### src/rtl/core_ifu_if.sv
// core_ifu_if: groups the fetch unit's redirect/stall inputs, its instruction
// memory request/response channel and its decode-side valid/ready channel.
//
// Handshake semantics (both channels): a transfer happens on a rising clock
// edge where valid and ready are both 1. On the memory request channel valid
// may be withdrawn without a transfer (stall or redirect). Memory responses
// carry no ready: mem_resp_valid_in is a one-cycle pulse per word, in request
// order.
//
// Modports:
//   master - the fetch unit (drives *_out, samples *_in)
//   slave  - the surrounding pipeline/memory (drives *_in, samples *_out)
interface core_ifu_if;
  logic        jump_flag_in;
  logic [31:0] jump_addr_in;
  logic        hold_flag_in;
  logic        mem_req_valid_out;
  logic [31:0] mem_req_addr_out;
  logic        mem_req_ready_in;
  logic        mem_resp_valid_in;
  logic [31:0] mem_resp_data_in;
  logic        inst_valid_out;
  logic [31:0] inst_out;
  logic [31:0] inst_addr_out;
  logic        inst_ready_in;
  logic        fault_out;

  modport master (
    input  jump_flag_in, jump_addr_in, hold_flag_in,
    output mem_req_valid_out, mem_req_addr_out,
    input  mem_req_ready_in, mem_resp_valid_in, mem_resp_data_in,
    output inst_valid_out, inst_out, inst_addr_out,
    input  inst_ready_in,
    output fault_out
  );

  modport slave (
    output jump_flag_in, jump_addr_in, hold_flag_in,
    input  mem_req_valid_out, mem_req_addr_out,
    output mem_req_ready_in, mem_resp_valid_in, mem_resp_data_in,
    input  inst_valid_out, inst_out, inst_addr_out,
    output inst_ready_in,
    input  fault_out
  );
endinterface

### src/rtl/core_ifu.sv
// core_ifu: instruction fetch unit. Generates the PC, issues in-order fetch
// requests, buffers returned words with their addresses in a prefetch FIFO
// and presents the FIFO head to decode. A jump flushes buffered words and
// marks every in-flight fetch to be dropped when it returns.
//
// Ports:
//   clk  - clock, all state on rising edge
//   rst  - synchronous reset, active-high
//   bus  - core_ifu_if.master: redirect/hold, memory request/response,
//          decode valid/ready, fault_out
//
// Parameters:
//   RESET_PC   - first fetch address after reset
//   FIFO_DEPTH - prefetch entries (power of 2, >= 2); also caps
//                buffered + outstanding fetches, so the FIFO cannot overflow
//
// Optional feature macro: CORE_IFU_ALIGN_CHECK_EN
//   defined   - a jump to an address with [1:0] != 0 sets a sticky fault_out;
//               fetching stops until reset
//   undefined - jump target low bits are forced to 0, fault_out is 0
module core_ifu #(
  parameter logic [31:0] RESET_PC   = 32'h0000_0000,
  parameter int          FIFO_DEPTH = 4
) (
  input logic        clk,
  input logic        rst,
  core_ifu_if.master bus
);

  localparam int AW = $clog2(FIFO_DEPTH);
  localparam int CW = AW + 1;
  localparam logic [CW:0] DEPTH_C = FIFO_DEPTH[CW:0];

  logic [31:0]   pc_q;
  logic [31:0]   resp_pc_q;
  logic [31:0]   fifo_inst_q [FIFO_DEPTH];
  logic [31:0]   fifo_addr_q [FIFO_DEPTH];
  logic [AW-1:0] wr_ptr_q;
  logic [AW-1:0] rd_ptr_q;
  logic [CW-1:0] count_q;
  logic [CW-1:0] outstanding_q;
  logic [CW-1:0] outstanding_next;
  logic [CW-1:0] drop_q;
  logic [CW:0]   credit_sum;
  logic          fault_q;

  logic          credit_ok;
  logic          req_valid;
  logic          req_fire;
  logic          resp_fire;
  logic          push;
  logic          inst_valid;
  logic          pop;
  logic [31:0]   jump_target;
  logic          misaligned;

`ifdef CORE_IFU_ALIGN_CHECK_EN
  assign jump_target = bus.jump_addr_in;
  assign misaligned  = bus.jump_flag_in & (bus.jump_addr_in[1:0] != 2'b00);
`else
  logic unused_jump_lsbs;
  assign unused_jump_lsbs = ^bus.jump_addr_in[1:0];
  assign jump_target      = {bus.jump_addr_in[31:2], 2'b00};
  assign misaligned       = 1'b0;
`endif

  // Words still in flight hold a FIFO slot in reserve, including ones that
  // will be dropped after a jump; this is what makes overflow impossible.
  assign credit_sum = {1'b0, count_q} + {1'b0, outstanding_q};
  assign credit_ok  = credit_sum < DEPTH_C;

  assign req_valid = !rst & !bus.hold_flag_in & !bus.jump_flag_in & credit_ok & !fault_q;
  assign req_fire  = req_valid & bus.mem_req_ready_in;
  assign resp_fire = bus.mem_resp_valid_in;

  // A returning word is kept only if it is not owed to an earlier redirect
  // and no redirect is happening in this same cycle.
  assign push = resp_fire & (drop_q == '0) & !bus.jump_flag_in;

  assign inst_valid = !rst & (count_q != '0) & !bus.jump_flag_in & !fault_q;
  assign pop        = inst_valid & bus.inst_ready_in;

  assign outstanding_next = outstanding_q + {{AW{1'b0}}, req_fire} - {{AW{1'b0}}, resp_fire};

  assign bus.mem_req_valid_out = req_valid;
  assign bus.mem_req_addr_out  = pc_q;
  assign bus.inst_valid_out    = inst_valid;
  assign bus.inst_out          = fifo_inst_q[rd_ptr_q];
  assign bus.inst_addr_out     = fifo_addr_q[rd_ptr_q];
  assign bus.fault_out         = fault_q;

  // Control state: PC, response-address tracker, FIFO pointers and counters.
  always_ff @(posedge clk) begin
    if (rst) begin
      pc_q          <= RESET_PC;
      resp_pc_q     <= RESET_PC;
      wr_ptr_q      <= '0;
      rd_ptr_q      <= '0;
      count_q       <= '0;
      outstanding_q <= '0;
      drop_q        <= '0;
      fault_q       <= 1'b0;
    end else begin
      outstanding_q <= outstanding_next;
      fault_q       <= fault_q | misaligned;
      if (bus.jump_flag_in) begin
        // Redirect: empty the buffer and owe a drop for every word still
        // in flight after this edge.
        pc_q      <= jump_target;
        resp_pc_q <= jump_target;
        wr_ptr_q  <= '0;
        rd_ptr_q  <= '0;
        count_q   <= '0;
        drop_q    <= outstanding_next;
      end else begin
        if (req_fire) begin
          pc_q <= pc_q + 32'd4;
        end
        if (push) begin
          wr_ptr_q  <= wr_ptr_q + 1'b1;
          resp_pc_q <= resp_pc_q + 32'd4;
        end
        if (pop) begin
          rd_ptr_q <= rd_ptr_q + 1'b1;
        end
        count_q <= count_q + {{AW{1'b0}}, push} - {{AW{1'b0}}, pop};
        if (resp_fire && (drop_q != '0)) begin
          drop_q <= drop_q - 1'b1;
        end
      end
    end
  end

  // Storage needs no reset: pointers and count define what is valid.
  always_ff @(posedge clk) begin
    if (push) begin
      fifo_inst_q[wr_ptr_q] <= bus.mem_resp_data_in;
      fifo_addr_q[wr_ptr_q] <= resp_pc_q;
    end
  end

endmodule

### src/flat_wrapper.sv
// flat-port wrapper written by rule: the top's interface ports become plain ports
module core_ifu_flat 
#(
  parameter logic [31:0] RESET_PC   = 32'h0000_0000,
  parameter int          FIFO_DEPTH = 4
)
  (clk, rst, bus_jump_flag_in, bus_jump_addr_in, bus_hold_flag_in, bus_mem_req_valid_out, bus_mem_req_addr_out, bus_mem_req_ready_in, bus_mem_resp_valid_in, bus_mem_resp_data_in, bus_inst_valid_out, bus_inst_out, bus_inst_addr_out, bus_inst_ready_in, bus_fault_out);
  core_ifu_if bus_i ();
  input logic clk;
  input logic rst;
  input wire logic [$bits(bus_i.jump_flag_in)-1:0] bus_jump_flag_in;
  input wire logic [$bits(bus_i.jump_addr_in)-1:0] bus_jump_addr_in;
  input wire logic [$bits(bus_i.hold_flag_in)-1:0] bus_hold_flag_in;
  output wire logic [$bits(bus_i.mem_req_valid_out)-1:0] bus_mem_req_valid_out;
  output wire logic [$bits(bus_i.mem_req_addr_out)-1:0] bus_mem_req_addr_out;
  input wire logic [$bits(bus_i.mem_req_ready_in)-1:0] bus_mem_req_ready_in;
  input wire logic [$bits(bus_i.mem_resp_valid_in)-1:0] bus_mem_resp_valid_in;
  input wire logic [$bits(bus_i.mem_resp_data_in)-1:0] bus_mem_resp_data_in;
  output wire logic [$bits(bus_i.inst_valid_out)-1:0] bus_inst_valid_out;
  output wire logic [$bits(bus_i.inst_out)-1:0] bus_inst_out;
  output wire logic [$bits(bus_i.inst_addr_out)-1:0] bus_inst_addr_out;
  input wire logic [$bits(bus_i.inst_ready_in)-1:0] bus_inst_ready_in;
  output wire logic [$bits(bus_i.fault_out)-1:0] bus_fault_out;
  assign bus_i.jump_flag_in = bus_jump_flag_in;
  assign bus_i.jump_addr_in = bus_jump_addr_in;
  assign bus_i.hold_flag_in = bus_hold_flag_in;
  assign bus_mem_req_valid_out = bus_i.mem_req_valid_out;
  assign bus_mem_req_addr_out = bus_i.mem_req_addr_out;
  assign bus_i.mem_req_ready_in = bus_mem_req_ready_in;
  assign bus_i.mem_resp_valid_in = bus_mem_resp_valid_in;
  assign bus_i.mem_resp_data_in = bus_mem_resp_data_in;
  assign bus_inst_valid_out = bus_i.inst_valid_out;
  assign bus_inst_out = bus_i.inst_out;
  assign bus_inst_addr_out = bus_i.inst_addr_out;
  assign bus_i.inst_ready_in = bus_inst_ready_in;
  assign bus_fault_out = bus_i.fault_out;
  core_ifu #(.RESET_PC(RESET_PC), .FIFO_DEPTH(FIFO_DEPTH)) u_core (.clk(clk), .rst(rst), .bus(bus_i));
endmodule
### config.mk
export PLATFORM = ihp-sg13g2
export DESIGN_NAME = core_ifu_flat
export DESIGN_NICKNAME = d
export VERILOG_FILES = /design/src/rtl/core_ifu_if.sv /design/src/rtl/core_ifu.sv /design/src/flat_wrapper.sv
export SDC_FILE = /design/constraint.sdc
export NUM_CORES = 1
export LEC_CHECK = 0
export ABC_AREA = 1
export BUFFER_PORTS_ARGS = -buffer_cell sg13g2_buf_2
export CAP_MARGIN = 30
export CORE_ASPECT_RATIO = 1.1
export CORE_MARGIN = 20
export CORE_UTILIZATION = 35
export CTS_CLUSTER_DIAMETER = 150
export DETAILED_ROUTE_END_ITERATION = 10
export SYNTH_ARGS = -nofsm -noshare
export SYNTH_HDL_FRONTEND = slang
export SYNTH_SLANG_ARGS = --single-unit
### constraint.sdc
create_clock -name clk -period 2.5 [get_ports clk]
set_input_delay 0.375 -clock clk [delete_from_list [all_inputs] [get_ports clk]]
set_output_delay 0.375 -clock clk [all_outputs]
set_load 0.01 [all_outputs]
### ihp-sg13g2_excerpts/config.mk
# Some lines of ihp-sg13g2/config.mk
# A value set with ?= is a default, which the design's own settings replace.
export DONT_USE_CELLS += \
sg13g2_lgcp_1 \
sg13g2_sighold \
sg13g2_slgcp_1 \
sg13g2_dfrbp_2
export IO_PLACER_V ?= Metal2
export IO_PLACER_H ?= Metal3
export MIN_ROUTING_LAYER    ?= Metal2
export MAX_ROUTING_LAYER    ?= Metal5
### ihp-sg13g2_excerpts/tech.lef
# Some lines of ihp-sg13g2/lef/sg13g2_tech.lef
LAYER Metal1
  TYPE ROUTING ;
  DIRECTION HORIZONTAL ;
  PITCH 0.42 ;
  WIDTH 0.16 ;
END Metal1
LAYER Metal2
  TYPE ROUTING ;
  DIRECTION VERTICAL ;
  PITCH 0.48 ;
  WIDTH 0.20 ;
END Metal2
LAYER Metal3
  TYPE ROUTING ;
  DIRECTION HORIZONTAL ;
  PITCH 0.42 ;
  WIDTH 0.20 ;
END Metal3
LAYER Metal4
  TYPE ROUTING ;
  DIRECTION VERTICAL ;
  PITCH 0.48 ;
  WIDTH 0.20 ;
END Metal4
LAYER Metal5
  TYPE ROUTING ;
  DIRECTION HORIZONTAL ;
  PITCH 0.42 ;
  WIDTH 0.20 ;
END Metal5
# Some lines of ihp-sg13g2/lef/sg13g2_stdcell.lef
SITE CoreSite
  CLASS CORE ;
  SIZE 0.48 BY 3.78 ;
END CoreSite
### ihp-sg13g2_excerpts/setRC.tcl
# Some lines of ihp-sg13g2/setRC.tcl
# Resistance in kohm and capacitance in pF, per um of wire. Final timing uses extracted values instead.
set_layer_rc -layer Metal2 -resistance 2.53519E-03 -capacitance 1.69121E-04
set_layer_rc -layer Metal3 -resistance 1.54329E-03 -capacitance 1.82832E-04
set_layer_rc -layer Metal4 -resistance 6.31424E-04 -capacitance 1.66454E-04
set_layer_rc -layer Metal5 -resistance 6.84051E-04 -capacitance 8.57431E-05
set_wire_rc -signal -resistance 2.07259E-03 -capacitance 1.73072E-04
set_wire_rc -clock -resistance 2.48603E-03 -capacitance 1.44812E-04
### ihp-sg13g2_excerpts/cells.lib
/* An excerpt, not the whole library; the values are those that the flow read. It holds, for a
   selection of cell families, the type with the most instances after synthesis of the first run.
   Some cells of the worst setup path after layout of the first run are included. Delay tables are
   given for some arcs of that path, cut to the rows and columns near its slews and loads.
   Everything else is left out. */
/* ihp-sg13g2/lib/sg13g2_stdcell_typ_1p20V_25C.lib */
library (sg13g2_stdcell_typ_1p20V_25C) {
  delay_model : table_lookup;
  capacitive_load_unit (1,pf);
  leakage_power_unit : "1pW";
  time_unit : "1ns";
  voltage_unit : "1V";
  input_threshold_pct_fall : 50;
  input_threshold_pct_rise : 50;
  nom_temperature : 25;
  nom_voltage : 1.2;
  output_threshold_pct_fall : 50;
  output_threshold_pct_rise : 50;
  slew_lower_threshold_pct_fall : 20;
  slew_lower_threshold_pct_rise : 20;
  slew_upper_threshold_pct_fall : 80;
  slew_upper_threshold_pct_rise : 80;
  operating_conditions (sg13g2_stdcell_typ_1p20V_25C) {
    process : 1;
    temperature : 25;
    voltage : 1.2;
  }
  lu_table_template (TIMING_DELAY_7x7ds1) {
    variable_1 : input_net_transition;
    variable_2 : total_output_net_capacitance;
  }
  cell (sg13g2_a21oi_1) {
    area : 9.072;
    cell_leakage_power : 114.477;
    pin (Y) {
      direction : "output";
      function : "!((A1*A2)+B1)";
    }
    pin (A1) {
      direction : "input";
      capacitance : 0.00301392;
    }
    pin (A2) {
      direction : "input";
      capacitance : 0.00304949;
    }
    pin (B1) {
      direction : "input";
      capacitance : 0.00287829;
    }
  }
  cell (sg13g2_a21oi_2) {
    area : 14.5152;
    pin (Y) {
      direction : "output";
      function : "!((A1*A2)+B1)";
      timing () {
        related_pin : "A1";
        timing_sense : negative_unate;
        timing_type : combinational;
        cell_fall (TIMING_DELAY_7x7ds1) {
          index_1 ("0.0186, 0.0966, 0.174");
          index_2 ("0.001, 0.0468");
          values ( \
            "0.0360945, 0.133629", \
            "0.0637239, 0.17566", \
            "0.0806653, 0.212489" \
          );
        }
      }
    }
    pin (A1) {
      direction : "input";
      capacitance : 0.00581304;
    }
    pin (A2) {
      direction : "input";
      capacitance : 0.00608028;
    }
    pin (B1) {
      direction : "input";
      capacitance : 0.00564011;
    }
  }
  cell (sg13g2_buf_2) {
    area : 9.072;
    pin (X) {
      direction : "output";
      function : "A";
      timing () {
        related_pin : "A";
        timing_sense : positive_unate;
        timing_type : combinational;
        cell_fall (TIMING_DELAY_7x7ds1) {
          index_1 ("0.0186, 0.0966");
          index_2 ("0.001, 0.0468");
          values ( \
            "0.0610477, 0.122568", \
            "0.0973287, 0.160149" \
          );
        }
      }
    }
    pin (A) {
      direction : "input";
      capacitance : 0.00261926;
    }
  }
  cell (sg13g2_dfrbpq_1) {
    area : 48.9888;
    cell_leakage_power : 510.516;
    pin (Q) {
      direction : "output";
      function : "IQ";
    }
    pin (CLK) {
      direction : "input";
      capacitance : 0.00276968;
    }
    pin (D) {
      direction : "input";
      capacitance : 0.00141962;
    }
    pin (RESET_B) {
      direction : "input";
      capacitance : 0.00508666;
    }
    ff (IQ,IQN) {
      clear : "RESET_B'";
      clocked_on : "CLK";
      next_state : "D";
    }
  }
  cell (sg13g2_dfrbpq_2) {
    area : 50.8032;
    pin (Q) {
      direction : "output";
      function : "IQ";
      timing () {
        related_pin : "CLK";
        timing_sense : non_unate;
        timing_type : rising_edge;
        cell_rise (TIMING_DELAY_7x7ds1) {
          index_1 ("0.0186, 0.0966");
          index_2 ("0.001, 0.0468");
          values ( \
            "0.167479, 0.239245", \
            "0.205028, 0.276785" \
          );
        }
      }
    }
    pin (CLK) {
      direction : "input";
      capacitance : 0.00277906;
    }
    pin (D) {
      direction : "input";
      capacitance : 0.00142328;
    }
    pin (RESET_B) {
      direction : "input";
      capacitance : 0.00513072;
    }
    ff (IQ,IQN) {
      clear : "RESET_B'";
      clocked_on : "CLK";
      next_state : "D";
    }
  }
  cell (sg13g2_nand2_1) {
    area : 7.2576;
    cell_leakage_power : 81.2456;
    pin (Y) {
      direction : "output";
      function : "!(A*B)";
    }
    pin (A) {
      direction : "input";
      capacitance : 0.00288593;
    }
    pin (B) {
      direction : "input";
      capacitance : 0.00297812;
    }
  }
  cell (sg13g2_nand2_2) {
    area : 10.8864;
    pin (Y) {
      direction : "output";
      function : "!(A*B)";
      timing () {
        related_pin : "B";
        timing_sense : negative_unate;
        timing_type : combinational;
        cell_fall (TIMING_DELAY_7x7ds1) {
          index_1 ("0.0186, 0.0966");
          index_2 ("0.001, 0.0468");
          values ( \
            "0.0335398, 0.133185", \
            "0.0573555, 0.170153" \
          );
        }
      }
    }
    pin (A) {
      direction : "input";
      capacitance : 0.00559162;
    }
    pin (B) {
      direction : "input";
      capacitance : 0.00571313;
    }
  }
  cell (sg13g2_nand3_1) {
    area : 9.072;
    pin (Y) {
      direction : "output";
      function : "!(A*B*C)";
      timing () {
        related_pin : "B";
        timing_sense : negative_unate;
        timing_type : combinational;
        cell_fall (TIMING_DELAY_7x7ds1) {
          index_1 ("0.0966, 0.174");
          index_2 ("0.001, 0.0234, 0.039");
          values ( \
            "0.0793009, 0.223065, 0.316535", \
            "0.0964369, 0.254611, 0.349713" \
          );
        }
      }
    }
    pin (A) {
      direction : "input";
      capacitance : 0.00287977;
    }
    pin (B) {
      direction : "input";
      capacitance : 0.00300949;
    }
    pin (C) {
      direction : "input";
      capacitance : 0.00297917;
    }
  }
  cell (sg13g2_nor3_2) {
    area : 16.3296;
    pin (Y) {
      direction : "output";
      function : "!(A+B+C)";
      timing () {
        related_pin : "B";
        timing_sense : negative_unate;
        timing_type : combinational;
        cell_rise (TIMING_DELAY_7x7ds1) {
          index_1 ("0.0186, 0.0966, 0.174, 0.3294, 0.6408");
          index_2 ("0.001, 0.0468");
          values ( \
            "0.0646975, 0.269395", \
            "0.0892436, 0.298488", \
            "0.103805, 0.324675", \
            "0.121817, 0.374676", \
            "0.144463, 0.459076" \
          );
        }
      }
    }
    pin (A) {
      direction : "input";
      capacitance : 0.00575969;
    }
    pin (B) {
      direction : "input";
      capacitance : 0.0057518;
    }
    pin (C) {
      direction : "input";
      capacitance : 0.00557185;
    }
  }
  cell (sg13g2_o21ai_1) {
    area : 9.072;
    cell_leakage_power : 126.64;
    pin (Y) {
      direction : "output";
      function : "!((A1+A2)*B1)";
    }
    pin (A1) {
      direction : "input";
      capacitance : 0.00337155;
    }
    pin (A2) {
      direction : "input";
      capacitance : 0.0033406;
    }
    pin (B1) {
      direction : "input";
      capacitance : 0.00320963;
    }
  }
}
-- After elaboration in Yosys (flattened, before gate mapping)
Memories as Yosys holds them, arrays and structs flattened. A register that Yosys moved wholly into a read port is not among the register bits.
Index checks and enable logic that the tools add are counted.
- add/sub/neg operators: 10
- magnitude comparators: 1
- mux-type cells: 12
- bitwise operators: 9
- reductions and logical operators: 11
- operator list (operator ; number):
    32-bit 2-to-1 mux ; 4
    32-bit by 3-bit adder with 32-bit output (second input constant) ; 2
    1-bit AND ; 9
    2-bit 2-to-1 mux ; 4
    3-bit by 1-bit adder with 3-bit output ; 2
    3-bit 2-to-1 mux ; 2
    2-bit nonzero test ; 3
    3-bit nonzero test ; 2
    3-bit by 1-bit subtractor with 3-bit output ; 2
    2-bit by 1-bit adder with 2-bit output (second input constant) ; 2
    3-bit by 3-bit adder with 4-bit output ; 1
    4-bit by 3-bit < comparator with 1-bit output (second input constant) ; 1
    1-bit logical NOT ; 3
    3-bit logical NOT ; 1
    3-bit by 1-bit subtractor with 3-bit output (second input constant) ; 1
    1-bit 2-to-1 mux ; 2
    2-bit OR reduction ; 1
    1-bit logical AND ; 1
- bits in registers: 77
- memory bits (writable): 256
- bits of input ports: 71
- word-level logic and storage cells: 54
- memories kept: 2
- memories (memory ; words ; width ; read ports ; clocked after Yosys merged registers in ; write ports ; RTL line ; RTL):
    u_core.fifo_addr_q ; 4 ; 32 ; 1 ; 1 ; 1 ; core_ifu.sv:37 ; logic [31:0] fifo_addr_q [FIFO_DEPTH];
    u_core.fifo_inst_q ; 4 ; 32 ; 1 ; 1 ; 1 ; core_ifu.sv:36 ; logic [31:0] fifo_inst_q [FIFO_DEPTH];

-- Depth between registers and ports, before layout
Gate-level depths: netlist of the first run.
- depth after elaboration: 8
- mapped depth: 18

-- Worst setup path after synthesis of the first run
No wires, ideal clock.
- path kind: register to register
- from: register u_core.pc_q[2], in the netlist u_core.bus.mem_req_addr_out[2]
- to: register u_core.pc_q[31], in the netlist u_core.bus.mem_req_addr_out[31]
- arrival time: 2259 ps
- path slack: 117 ps
- cell stages (with the launch flop): 17
- path buffers: 0
- cell sequence: dfrbpq_1 nand2_2 nor3_2 nand4_1 nor3_2 nand4_1 nor3_2 nand4_1 nor3_2 nand4_1 nor3_2 nand3_1 nor3_2 nand2_2 nand2b_1 nand3_1 a21oi_2
- cells in the longest elaborated chain, start to end: 3
- RTL lines (what ; RTL line ; RTL):
    from (decl) ; core_ifu.sv:34 ; logic [31:0] pc_q;
    from (signal assigned) ; core_ifu.sv:109 ; pc_q <= jump_target;
    from (signal assigned) ; core_ifu.sv:117 ; pc_q <= pc_q + 32'd4;
    32-bit by 3-bit adder with 32-bit output ; core_ifu.sv:117 ;
    32-bit 2-to-1 mux ; core_ifu.sv:116 ; if (req_fire) begin
    32-bit 2-to-1 mux ; core_ifu.sv:106 ; if (bus.jump_flag_in) begin
No other way between the ends. The select of a mux whose other input is x is not followed.
A chain may end at the register's enable or synchronous reset.

-- Worst setup path after layout of the first run
Ends and elaborated chain as after synthesis.

-- Cells and area after synthesis of the first run, for the excerpt's cell types
- instances and area (cell type ; number ; area of all instances (um^2)):
    nand2_1 ; 445 ; 3229.6
    dfrbpq_1 ; 323 ; 15823.4
    o21ai_1 ; 293 ; 2658.1
    a21oi_1 ; 201 ; 1823.5
    nand3_1 ; 36 ; 326.6
    nor3_2 ; 12 ; 196.0
    nand2_2 ; 3 ; 32.7
    a21oi_2 ; 1 ; 14.5
    other types (21) ; 455 ; 3768.5
    all cells ; 1769 ; 27872.8

-- Cell delays on the worst setup path of the routed design of the first run
Loads are pin plus wire capacitance. Wire resistance can move a delay away from a plain table lookup.
- path kind: register to register
- launch clock arrival: 0.2765 ns
- arc by arc (cell type ; arc ; transitions ; input wire delay (ns) ; slew at the input (ns) ; load capacitance (pF) ; arc delay (ns)):
    dfrbpq_2 ; CLK->Q ; rise->rise ; 0.0000 ; 0.0257 ; 0.0116 ; 0.1875
    nand2_2 ; B->Y ; rise->fall ; 0.0002 ; 0.0375 ; 0.0162 ; 0.0734
    nor3_2 ; A->Y ; fall->rise ; 0.0003 ; 0.0611 ; 0.0074 ; 0.1120
    nand4_1 ; A->Y ; rise->fall ; 0.0000 ; 0.0820 ; 0.0144 ; 0.1891
    nor3_2 ; B->Y ; fall->rise ; 0.0002 ; 0.1921 ; 0.0110 ; 0.1551
    nand4_1 ; B->Y ; rise->fall ; 0.0001 ; 0.1181 ; 0.0123 ; 0.1970
    nor3_2 ; B->Y ; fall->rise ; 0.0002 ; 0.1705 ; 0.0100 ; 0.1464
    nand4_1 ; A->Y ; rise->fall ; 0.0000 ; 0.1099 ; 0.0121 ; 0.1801
    nor3_2 ; B->Y ; fall->rise ; 0.0001 ; 0.1696 ; 0.0083 ; 0.1379
    nand4_1 ; A->Y ; rise->fall ; 0.0001 ; 0.1007 ; 0.0043 ; 0.1116
    buf_2 ; A->X ; fall->fall ; 0.0000 ; 0.0936 ; 0.0131 ; 0.1125
    nor3_2 ; B->Y ; fall->rise ; 0.0002 ; 0.0342 ; 0.0098 ; 0.1090
    nand3_1 ; B->Y ; rise->fall ; 0.0001 ; 0.0969 ; 0.0100 ; 0.1373
    nor3_2 ; B->Y ; fall->rise ; 0.0001 ; 0.1108 ; 0.0137 ; 0.1506
    buf_1 ; A->X ; rise->rise ; 0.0001 ; 0.1237 ; 0.0053 ; 0.1031
    nand3_1 ; A->Y ; rise->fall ; 0.0000 ; 0.0346 ; 0.0035 ; 0.0646
    nand3_1 ; B->Y ; fall->rise ; 0.0000 ; 0.0603 ; 0.0071 ; 0.0637
    a21oi_2 ; A1->Y ; rise->fall ; 0.0001 ; 0.0562 ; 0.0036 ; 0.0554
- arrival time: 2.5649 ns
- data required time: 2.6528 ns
- path slack: 0.0880 ns

==> reports/results.txt, run 1 <==
Post-Synthesis Cells: 1769
Post-synth cell types: 29
Reg clk slew, reported paths: 30 ps
Net Sw Power: 2680 uW
TritonCTS buffer count: 50
Worst reg2reg startpoint: u_core.bus.mem_req_addr_out[2]$_SDFFE_PP0P_
DIE AREA: 104000 um2
Setup crit end kind: flop
Final setup margin: 88.0 ps
ANT nets after route: 0
Clk buf depth: 3
CP Data Arrival Time: 2560 ps
Relative slew slack: 82.1%
Static leakage power: 2.86 uW
Max-cap violations: 0
WL final: 59.7 mm
Global-route wire length before repair: 92.0 mm
CP Max Fanout: 3
Routed wire per std cell: 24.7 um
Internal power: 11700 uW
Clock sinks: 323
Total number of vias: 13500
Initial Util: 35.6%
Post-synthesis sequential area ratio: 56.8%
Initial antenna violation count: 0
Hold depth: 2
Hold path start: rst
Vias in the first global route: 13900
Min-Delay Path Class: input port to flop
# nets final: 2484
Worst r2r path cells: 17
Post-route cell area: 35300 um2
DR iter-0 viols: 636
Reg power frac: 55.4%
Hold-fix buffers, CTS: 0
Finish-stage setup viols: 0
RSZ-0062 raised after global routing: yes
Worst r2r dst: u_core.bus.mem_req_addr_out[31]$_SDFFE_PP0P_
Switching fraction of total power: 18.6%
Worst VDD drop: 13500 uV
Power density cells: 408 nW/um2
Status: complete, no violations
Max Freq: 0.415 GHz
Die H: 336 um
Crit path launch type: flop
Max-fanout violation count: 0
GRT overflow: 0
Final worst path period share: 96.5%
Share of cells above drive strength 1: 11.8%
Placed instance count: 2339
Io pins: 170
Final Util: 45.1%
Root Buffer: buf_16
Final GP Congestion: 0.521
Detailed placer's ending HPWL: 45.6 mm
Largest net degree at the start of global routing: 9
CP Class: flop to flop
Vias per inst: 5.56
Place WS: 41.9 ps
Tap cells: 0
Combinational fraction of design power: 9.9%
FF+latch count, synth: 323
Slew Viols, Final: 0
Core footprint: 78200 um2
Reg2Reg Setup Slack: 90 ps
Leading cell type in the layout, fill and taps excluded: nand2_1
Rows: 77
Post-place instance area: 32500 um2
Worst Tran Pin Value: 448 ps
GRT Overall Usage: 7.40%
Fill count: 4732
Final Non-Filler Cells: 2419
Worst Skew: 6.33 ps
Number of inserted diodes: 0
Clock power share: 34.7%
Mapped Avg Cell Area: 15.8 um2
Min-Delay Endpoint: u_core.bus.mem_req_addr_out[8]$_SDFFE_PP0P_
Min Clock Period, post-route: 2410 ps
Ys Warns: 1
Port buffer count: 162
TritonCTS clock tree: built
Pre-antenna DRT Iters: 4
Worst-Skew Late Latency: 280 ps
DRC Markers: 0
Die width: 309 um
Most frequent cells in the layout: 445 x nand2_1, 323 x tiehi, 319 x dfrbpq_1
Syn-to-layout area delta: 26.5%
Fin. Hold Viols: 0
WP data required: 2650 ps
Htree depth: 3
Total power: 14400 uW
Mapped Area: 27900 um2
==> worst max-delay path, cell delays in order (launching register included) <==
cell and delay [ps]:
dfrbpq_2 190, nand2_2 70, nor3_2 110, nand4_1 190, nor3_2 160, nand4_1 200, nor3_2 150, nand4_1 180
nor3_2 140, nand4_1 110, buf_2 110, nor3_2 110, nand3_1 140, nor3_2 150, buf_1 100, nand3_1 60
nand3_1 60, a21oi_2 60
==> cells by family (layout without fill, tap and decap cells) <==
logic type,Yosys count,count (layout),synth area share [%]
compound gates,604,604,20.5
xor+xnor,13,13,0.677
other cells,2,328,0.0521
buf+inv,248,572,5.77
flops,323,323,56.8
simple gates,579,579,16.2
==> synth_stat cells (all sizes together) <==
master / n / share of area [%]
inv: 119 / 2.4
xor2: 6 / 0.31
nor2b: 8 / 0.26
a221oi: 13 / 0.68
a22oi: 96 / 3.7
tiehi: 1 / 0.026
nand2: 448 / 12
and2: 7 / 0.23
xnor2: 7 / 0.36
o21ai: 293 / 9.5
nor4: 1 / 0.039
dfrbpq: 323 / 57
buf: 129 / 3.4
nand4: 9 / 0.35
nand3b: 3 / 0.14
a21oi: 202 / 6.6
nor3: 20 / 0.96
nand2b: 12 / 0.41
nor2: 35 / 0.92
tielo: 1 / 0.026
nand3: 36 / 1.2
==> power groups by stage <==
| stage | clock (uW) | sequential (uW) | combinational (uW) |
|---|---|---|---|
| final | 5000 | 7970 | 1420 |
| after global routing | 5260 | 8010 | 1630 |
| after CTS | 5070 | 7970 | 1460 |
| after detailed placement | 0 | 8030 | 1450 |
| after global placement | 0 | 8010 | 1410 |
| after floorplan | 0 | 7970 | 817 |
==> worst max-delay path by stage <==
stage	startpoint	endpoint	slack (ps)	depth (start not counted)
global placement	u_core.resp_pc_q[2]$_SDFFE_PP0P_	u_core.resp_pc_q[31]$_SDFFE_PP0P_	90	16
CTS	u_core.resp_pc_q[2]$_SDFFE_PP0P_	u_core.resp_pc_q[31]$_SDFFE_PP0P_	20	16
floorplan	u_core.bus.mem_req_addr_out[2]$_SDFFE_PP0P_	u_core.bus.mem_req_addr_out[31]$_SDFFE_PP0P_	120	16
finish	u_core.bus.mem_req_addr_out[2]$_SDFFE_PP0P_	u_core.bus.mem_req_addr_out[31]$_SDFFE_PP0P_	90	17
detailed placement	u_core.resp_pc_q[2]$_SDFFE_PP0P_	u_core.resp_pc_q[31]$_SDFFE_PP0P_	40	16
global route	u_core.resp_pc_q[3]$_SDFFE_PP0P_	u_core.resp_pc_q[31]$_SDFFE_PP0P_	-100	20
==> metal layers <==
| metal | wire, um | part of all wire [%] | track usage, % |
|---|---|---|---|
| Metal2 | 31200 | 52 | 17.5 |
| Metal3 | 27400 | 46 | 12.4 |
| Metal4 | 1160 | 1.9 | 0.147 |
| Metal5 | 0 | 0 | 0 |
==> cell type report <==
cell class / instances / area (um2) / share of cell area [%]
Multi-Input combinational cell: 1196 / 10400 / 29.6
Clock buffer: 58 / 2630 / 7.46
Timing Repair Buffer: 395 / 3340 / 9.46
Sequential cell: 323 / 15800 / 44.9
Tie cell: 328 / 2380 / 6.75
Inverter: 119 / 659 / 1.87
==> per-stage QoR <==
step	hold WS (ps)	TNS, ps
after CTS	228	0
after detailed placement	281	0
after global routing	224	-455
after floorplan	268	0
after global placement	278	0
final	264	0
==> what timing repair did <==
action / 4_1_cts / 5_1_grt
resized for setup: 0 / 5
setup buffers: 0 / 22
endpoints found under the setup margin: 0 / 9
==> state kept, by name (all words and copies together) (netlist names), named ones only <==
| name | count |
|---|---|
| u_core.drop_q | 3 |
| u_core.wr_ptr_q | 2 |
| u_core.bus.mem_req_addr_out | 30 |
| u_core.resp_pc_q | 30 |
| u_core.outstanding_q | 3 |
| u_core.rd_ptr_q | 2 |
| u_core.fifo_inst_q | 128 |
| u_core.count_q | 3 |
| u_core.fifo_addr_q | 120 |
(Power assumes the default switching activity.)
==> inputs of run 2 (changes only) <==
--- a/config.mk
+++ b/config.mk
@@ -5,7 +5,6 @@
 export SDC_FILE = /design/constraint.sdc
 export NUM_CORES = 1
 export LEC_CHECK = 0
-export ABC_AREA = 1
 export BUFFER_PORTS_ARGS = -buffer_cell sg13g2_buf_2
 export CAP_MARGIN = 30
 export CORE_ASPECT_RATIO = 1.1
==> constraint.sdc (replaced) <==
create_clock -name clk -period 2.1 [get_ports clk]
set_input_delay 0.315 -clock clk [delete_from_list [all_inputs] [get_ports clk]]
set_output_delay 0.315 -clock clk [all_outputs]
set_load 0.01 [all_outputs]
==> run 2 against run 1 <==
  * Worst setup slack gained 230 ps
  * Clock power grew 19%
  * Sequential power grew 20%
  * Cell count shrank 29%
  * Maximum frequency grew 35%
  * Critical path depth shrank 10
  * Count of clock-buffer cells in the layout is the same
  * Via count shrank 27%
  * Largest power group unchanged
  * Highest routed layer unchanged
==> reports/results.txt, run 2 <==
TritonCTS clock tree: built
Max FFs per register: 128 (unchanged)
Die width: 310 um (+0.14%)
Leading area contributor after synthesis: dfrbpq_1
Worst-Skew Late Latency: 280 ps (about the same)
Mapped Avg Cell Area: 24.1 um2 (+53%)
GRT overflow: 0 (unchanged)
Biggest register: u_core.fifo_inst_q
Worst reg2reg startpoint: u_core.drop_q[0]$_SDFFE_PP0P_
Slew Viols, Final: 0 (unchanged)
Vias in the first global route: 11000 (-21%)
Io pins: 170 (unchanged)
PostCTS Resize Cnt: 0 (unchanged)
Relative slew slack: 82.9% (+0.77 points)
DR iter-0 viols: 385 (-39%)
Final GP Congestion: 0.534 (+2.3%)
FF+latch count, synth: 323 (unchanged)
Pre-antenna DRT Iters: 4 (unchanged)
Clock power share: 34.8% (about the same)
CP Class: flop to flop
Internal power: 14200 uW (+21%)
TritonCTS buffer count: 50 (unchanged)
Largest regs: u_core.fifo_inst_q: 128 flops, u_core.fifo_addr_q: 120 flops
Routed wire per std cell: 30.5 um (+23%)
ANT nets after route: 0 (unchanged)
Tap cells: 0 (unchanged)
Clock sinks: 323 (unchanged)
# nets final: 1779 (-28%)
Final hold slack: 220 ps (-44.0 ps)
Min-Delay Path Class: input port to flop
Cell with the most instances after synthesis: dfrbpq_1
Global-route wire length before repair: 79.5 mm (-14%)
Worst r2r dst: u_core.fifo_inst_q[3][24]$_DFFE_PP_
Switching fraction of total power: 16.9% (-1.7 points)
Number of inserted diodes: 0 (unchanged)
CP Max Fanout: 8 (+5)
Finish-stage setup viols: 0 (unchanged)
Initial antenna violation count: 0 (unchanged)
Most frequent cells in the layout: 323 x dfrbpq_1, 323 x tiehi, 238 x mux2_1
Reg clk slew, reported paths: 30 ps (about the same)
Die H: 336 um (+0.15%)
RSZ-0062 raised after global routing: no
CP Data Arrival Time: 1940 ps (-620 ps)
Max-fanout violation count: 0 (unchanged)
Min Clock Period, post-route: 1780 ps (-630 ps)
Total number of vias: 9799 (-27%)
Initial Util: 35.7% (+0.055 points)
Post-Synthesis Cells: 1162 (-34%)
Crit path launch type: flop
Min-Delay Endpoint: u_core.bus.mem_req_addr_out[12]$_SDFFE_PP0P_
Mapped Area: 28000 um2 (+0.33%)
Worst VDD drop: 9740 uV (-28%)
Reg2Reg Setup Slack: 320 ps (+230 ps)
Htree depth: 3 (unchanged)
WL final: 52.2 mm (-13%)
WP data required: 2260 ps (-390 ps)
Total power: 17100 uW (+19%)
Share of cells above drive strength 1: 15.5% (+3.7 points)
GRT Overall Usage: 6.58% (-0.82 points)
Top_reg_cell synth: dfrbpq_1
Setup TNS: 0 ps (unchanged)
Detailed placer's ending HPWL: 40.3 mm (-12%)
Max-cap violations: 0 (unchanged)
Fin. Hold Viols: 0 (unchanged)
Worst Skew: 9.05 ps (+2.72 ps)
Ys Warns: 1 (unchanged)
Vias per inst: 5.72 (+2.8%)
Power density cells: 501 nW/um2 (+23%)
Worst r2r path cells: 7 (-10)
DRC Markers: 0 (unchanged)
Post-synth top area share: 56.6% (-0.19 points)
Setup crit end kind: flop
Core footprint: 78400 um2 (+0.18%)
Root Buffer: buf_16
Static leakage power: 2.99 uW (+4.4%)
Status: complete, no violations
DRT Metal2 WL: 26.9 mm (-14%)
Syn-to-layout area delta: 22.0%
Clk buf depth: 3 (unchanged)
DIE AREA: 104000 um2 (+0.29%)
Net Sw Power: 2890 uW (+7.9%)
Rows: 77 (unchanged)
Reg power frac: 55.9% (+0.5 points)
Postcts setup bufs: 0 (unchanged)
Port buffer count: 162 (unchanged)
Post-synth top cells: 323 x dfrbpq_1, 238 x mux2_1, 62 x mux4_1
Worst Tran Pin Value: 429 ps (-19.2 ps)
Hold depth: 3 (+1)
Max Freq: 0.561 GHz (+35%)
Post-synth cell types: 36 (+24%)
Metal4 WL: 522 um (-55%)
Hold-fix buffers, CTS: 0 (unchanged)
Final worst path period share: 84.9% (-12 points)
Largest net degree at the start of global routing: 9 (unchanged)
Area contributors post-synth: dfrbpq_1 57%, mux2_1 15%, mux4_1 8.4%
Post-synthesis sequential area ratio: 56.6% (-0.19 points)
Metal3 WL: 24.8 mm (-9.3%)
Hold path start: bus_jump_addr_in[12]
Combinational fraction of design power: 9.3% (-0.6 points)
==> run 2: per-layer routing <==
layer	track usage (%)	part of all wire (%)	up-vias
Metal5	0	0	-
Metal2	15.3	51	4447
Metal4	0	1.0	0
Metal3	11.4	48	74
Metal1	-	-	5278
==> run 2: worst max-delay path by stage <==
| stage | depth (start not counted) | start | endpoint | slack (ps) |
|---|---|---|---|---|
| 2_1_floorplan | 9 | bus_mem_resp_valid_in | u_core.resp_pc_q[27]$_SDFFE_PP0P_ | 660 |
| 3_3_place_gp | 8 | bus_mem_resp_valid_in | u_core.fifo_inst_q[3][24]$_DFFE_PP_ | 160 |
| 3_5_place_dp | 8 | bus_mem_resp_valid_in | u_core.fifo_inst_q[3][20]$_DFFE_PP_ | 90 |
| 4_1_cts | 5 | flop | bus_inst_out[13] | 290 |
| 5_1_grt | 7 | u_core.drop_q[0]$_SDFFE_PP0P_ | u_core.fifo_addr_q[3][16]$_DFFE_PP_ | 180 |
| 6_report | 7 | u_core.drop_q[0]$_SDFFE_PP0P_ | u_core.fifo_inst_q[3][24]$_DFFE_PP_ | 320 |
==> run 2: power by group through the flow <==
stage	combinational, uW	clock, uW	sequential (uW)
3_5_place_dp	1620	0	9630
3_3_place_gp	1600	0	9600
5_1_grt	1760	6260	9620
4_1_cts	1630	6010	9560
2_1_floorplan	1090	0	9510
6_report	1600	5950	9560
==> run 2: cells by family after synthesis <==
group	Yosys count	share of synthesized area, %
compound gates	132	4.49
xor+xnor	39	2.02
buf+inv	127	4.90
flops	323	56.6
mux	300	23.9
other cells	2	0.0519
simple gates	239	8.07
==> run 2: metrics by stage <==
| stage | setup WS (ps) | area, um2 | std cells | util, % |
|---|---|---|---|---|
| floorplan | 664 | 30300 | 1488 | - |
| global placement | 158 | 31500 | 1656 | 40.2 |
| detailed placement | 87.2 | 31500 | 1656 | 40.2 |
| CTS | 289 | 34100 | 1714 | 43.5 |
| global route | 177 | 34100 | 1714 | 43.5 |
| finish | 317 | 34100 | 1714 | 43.5 |
==> run 2: cell type report <==
type	instances	area [um2]
fillers	4504	44300
inverters	17	92.5
flip-flops and latches	323	15800
clock buffers	58	2630
multi-input cells	710	10800
tie cells	328	2380
repair buffers	278	2430
==> run 2: worst max-delay path: stages (launching register included) <==
cell,delay (ps)
dfrbpq_1,170
nand2b_2,160
nor3_2,170
and2_1,270
nand3_1,360
buf_4,200
buf_2,160
mux2_1,160
==> inputs of run 3 (changes only) <==
==> constraint.sdc (replaced) <==
create_clock -name clk -period 1.7 [get_ports clk]
set_input_delay 0.255 -clock clk [delete_from_list [all_inputs] [get_ports clk]]
set_output_delay 0.255 -clock clk [all_outputs]
set_load 0.01 [all_outputs]
==> run 3 against run 2 <==
  * First-iteration DRC count is 6.8% lower
  * Combinational power is 24% higher
  * Critical path depth is 3 lower
  * Core utilization rose by 0.19 points
  * Critical path type is now flop to primary output
  * Largest cell class unchanged
  * Highest routed layer unchanged
==> reports/results.txt, run 3 (same netlist as run 2, synthesis figures left out) <==
Clock sinks: 323 (unchanged)
Slew Viols, Final: 0 (unchanged)
Hold-fix buffers, CTS: 0 (unchanged)
Initial Util: 35.7% (unchanged)
Worst VDD drop: 10300 uV (+5.3%)
CP Data Arrival Time: 1310 ps (-630 ps)
WL final: 51.8 mm (-0.79%)
Fill count: 4457 (-1.0%)
Min Clock Period, post-route: 1570 ps
GRT overflow: 0 (unchanged)
Max FFs per register: 128 (unchanged)
Routed wire per std cell: 30.0 um (-1.6%)
Rows: 77 (unchanged)
Min-Delay Path Class: input port to flop
CP Max Fanout: 8 (unchanged)
DIE AREA: 104000 um2 (unchanged)
TritonCTS clock tree: built
Worst Tran Pin Value: 353 ps (-75.8 ps)
Fin. Hold Viols: 0 (unchanged)
Io pins: 170 (unchanged)
Worst Skew: 7.96 ps (-1.09 ps)
Die H: 336 um (unchanged)
Most frequent cells in the layout: 323 x tiehi, 322 x dfrbpq_1, 238 x mux2_1
Total number of vias: 9811 (+0.12%)
RSZ-0062 raised after global routing: no
Max Freq: 0.638 GHz
# nets final: 1793 (+0.79%)
Vias per inst: 5.68 (-0.69%)
Largest regs: u_core.fifo_inst_q: 128 flops, u_core.fifo_addr_q: 120 flops
Max-fanout violation count: 0 (unchanged)
Status: complete, no violations
Biggest register: u_core.fifo_inst_q
Power density cells: 615 nW/um2 (+23%)
Worst-Skew Late Latency: 280 ps (about the same)
Vias in the first global route: 11000 (+0.54%)
Final GP Congestion: 0.532 (-0.30%)
Die width: 310 um (unchanged)
DR iter-0 viols: 359 (-6.8%)
Final worst path period share: 92.1%
Core footprint: 78400 um2 (unchanged)
Metal4 WL: 240 um (-54%)
Leading cell type in the layout, fill and taps excluded: tiehi
GRT Overall Usage: 6.49% (-0.094 points)
WP data required: 1440 ps (-820 ps)
Pre-antenna DRT Iters: 4 (unchanged)
Initial antenna violation count: 0 (unchanged)
Clk buf depth: 3 (unchanged)
Crit path launch type: flop
DRT Metal2 WL: 27.0 mm (+0.61%)
Detailed placer's ending HPWL: 40.4 mm (+0.19%)
Global-route wire length before repair: 78.8 mm (-0.98%)
Share of cells above drive strength 1: 16.6% (+1.0 points)
Root Buffer: buf_16
Metal3 WL: 24.5 mm (-1.2%)
Relative slew slack: 85.9% (+3.0 points)
Setup crit end kind: primary output
CP Class: flop to primary output
Reg clk slew, reported paths: 30 ps (about the same)
Tap cells: 0 (unchanged)
Finish-stage setup viols: 0 (unchanged)
Syn-to-layout area delta: 22.5%
Max-cap violations: 0 (unchanged)
Number of inserted diodes: 0 (unchanged)
TritonCTS buffer count: 50 (unchanged)
Total power: 21100 uW (+23%)
Port buffer count: 162 (unchanged)
Final Util: 43.7% (+0.19 points)
ANT nets after route: 0 (unchanged)
Static leakage power: 2.99 uW (about the same)
DRC Markers: 0 (unchanged)
Htree depth: 3 (unchanged)
Largest net degree at the start of global routing: 9 (unchanged)
## run 3: per-stage QoR
| stage | TNS, ps | instances | hold WS (ps) | cell area, um2 | setup WS, ps |
|---|---|---|---|---|---|
| 2_1_floorplan | 0 | 1488 | 262 | 30300 | 324 |
| 3_3_place_gp | 0 | 1669 | 272 | 31600 | 29.4 |
| 3_5_place_dp | -493 | 1670 | 279 | 31600 | -34.8 |
| 4_1_cts | 0 | 1728 | 118 | 34300 | 45.4 |
| 5_1_grt | 0 | 1728 | 129 | 34300 | 4.34 |
| 6_report | 0 | 1728 | 164 | 34300 | 134 |
## run 3: path summary, 6_finish.rpt
| check | start | end | slack (ps) | depth (start not counted) |
|---|---|---|---|---|
| worst max-delay path | flop | bus_inst_out[18] | 130 | 4 |
| worst min-delay path | bus_jump_addr_in[12] | u_core.bus.mem_req_addr_out[12]$_SDFFE_PP0P_ | 160 | 3 |
| worst max register to register | u_core.drop_q[0]$_SDFFE_PP0P_ | u_core.fifo_inst_q[0][24]$_DFFE_PP_ | 180 | 7 |
| worst min register to register | u_core.fifo_addr_q[2][21]$_DFFE_PP_ | u_core.fifo_addr_q[2][21]$_DFFE_PP_ | 290 | 2 |
## run 3: power breakdown
group	internal [uW]	switching (uW)	total, uW
Clock	4950	2330	7290
Combinational	1140	848	1990
Sequential	11500	326	11800
## run 3: what timing repair did
item,in CTS,in global routing
setup buffers,0,0
setup endpoints to repair,0,21
resized for setup,0,6
## run 3: metal layers
metal | vias to the layer above | global-route usage (%) | share of wire [%]
Metal5 | - | 0 | 0
Metal4 | 0 | 0 | 0.46
Metal3 | 60 | 11.3 | 47
Metal2 | 4446 | 15.0 | 52
Metal1 | 5305 | - | -
## run 3: worst max-delay path, cell delays in order (launching register included)
cell and delay (ps):
dfrbpq_1 200, buf_2 220, buf_2 230, mux4_1 280
buf_2 100
## run 3: cell type report
class / count / area [um2] / area share, %
repair buffers: 292 / 2580 / 7.53
multi-input cells: 710 / 10800 / 31.4
flip-flops and latches: 323 / 15800 / 46.2
tie cells: 328 / 2380 / 6.95
clock buffers: 58 / 2630 / 7.68
inverters: 17 / 92.5 / 0.270
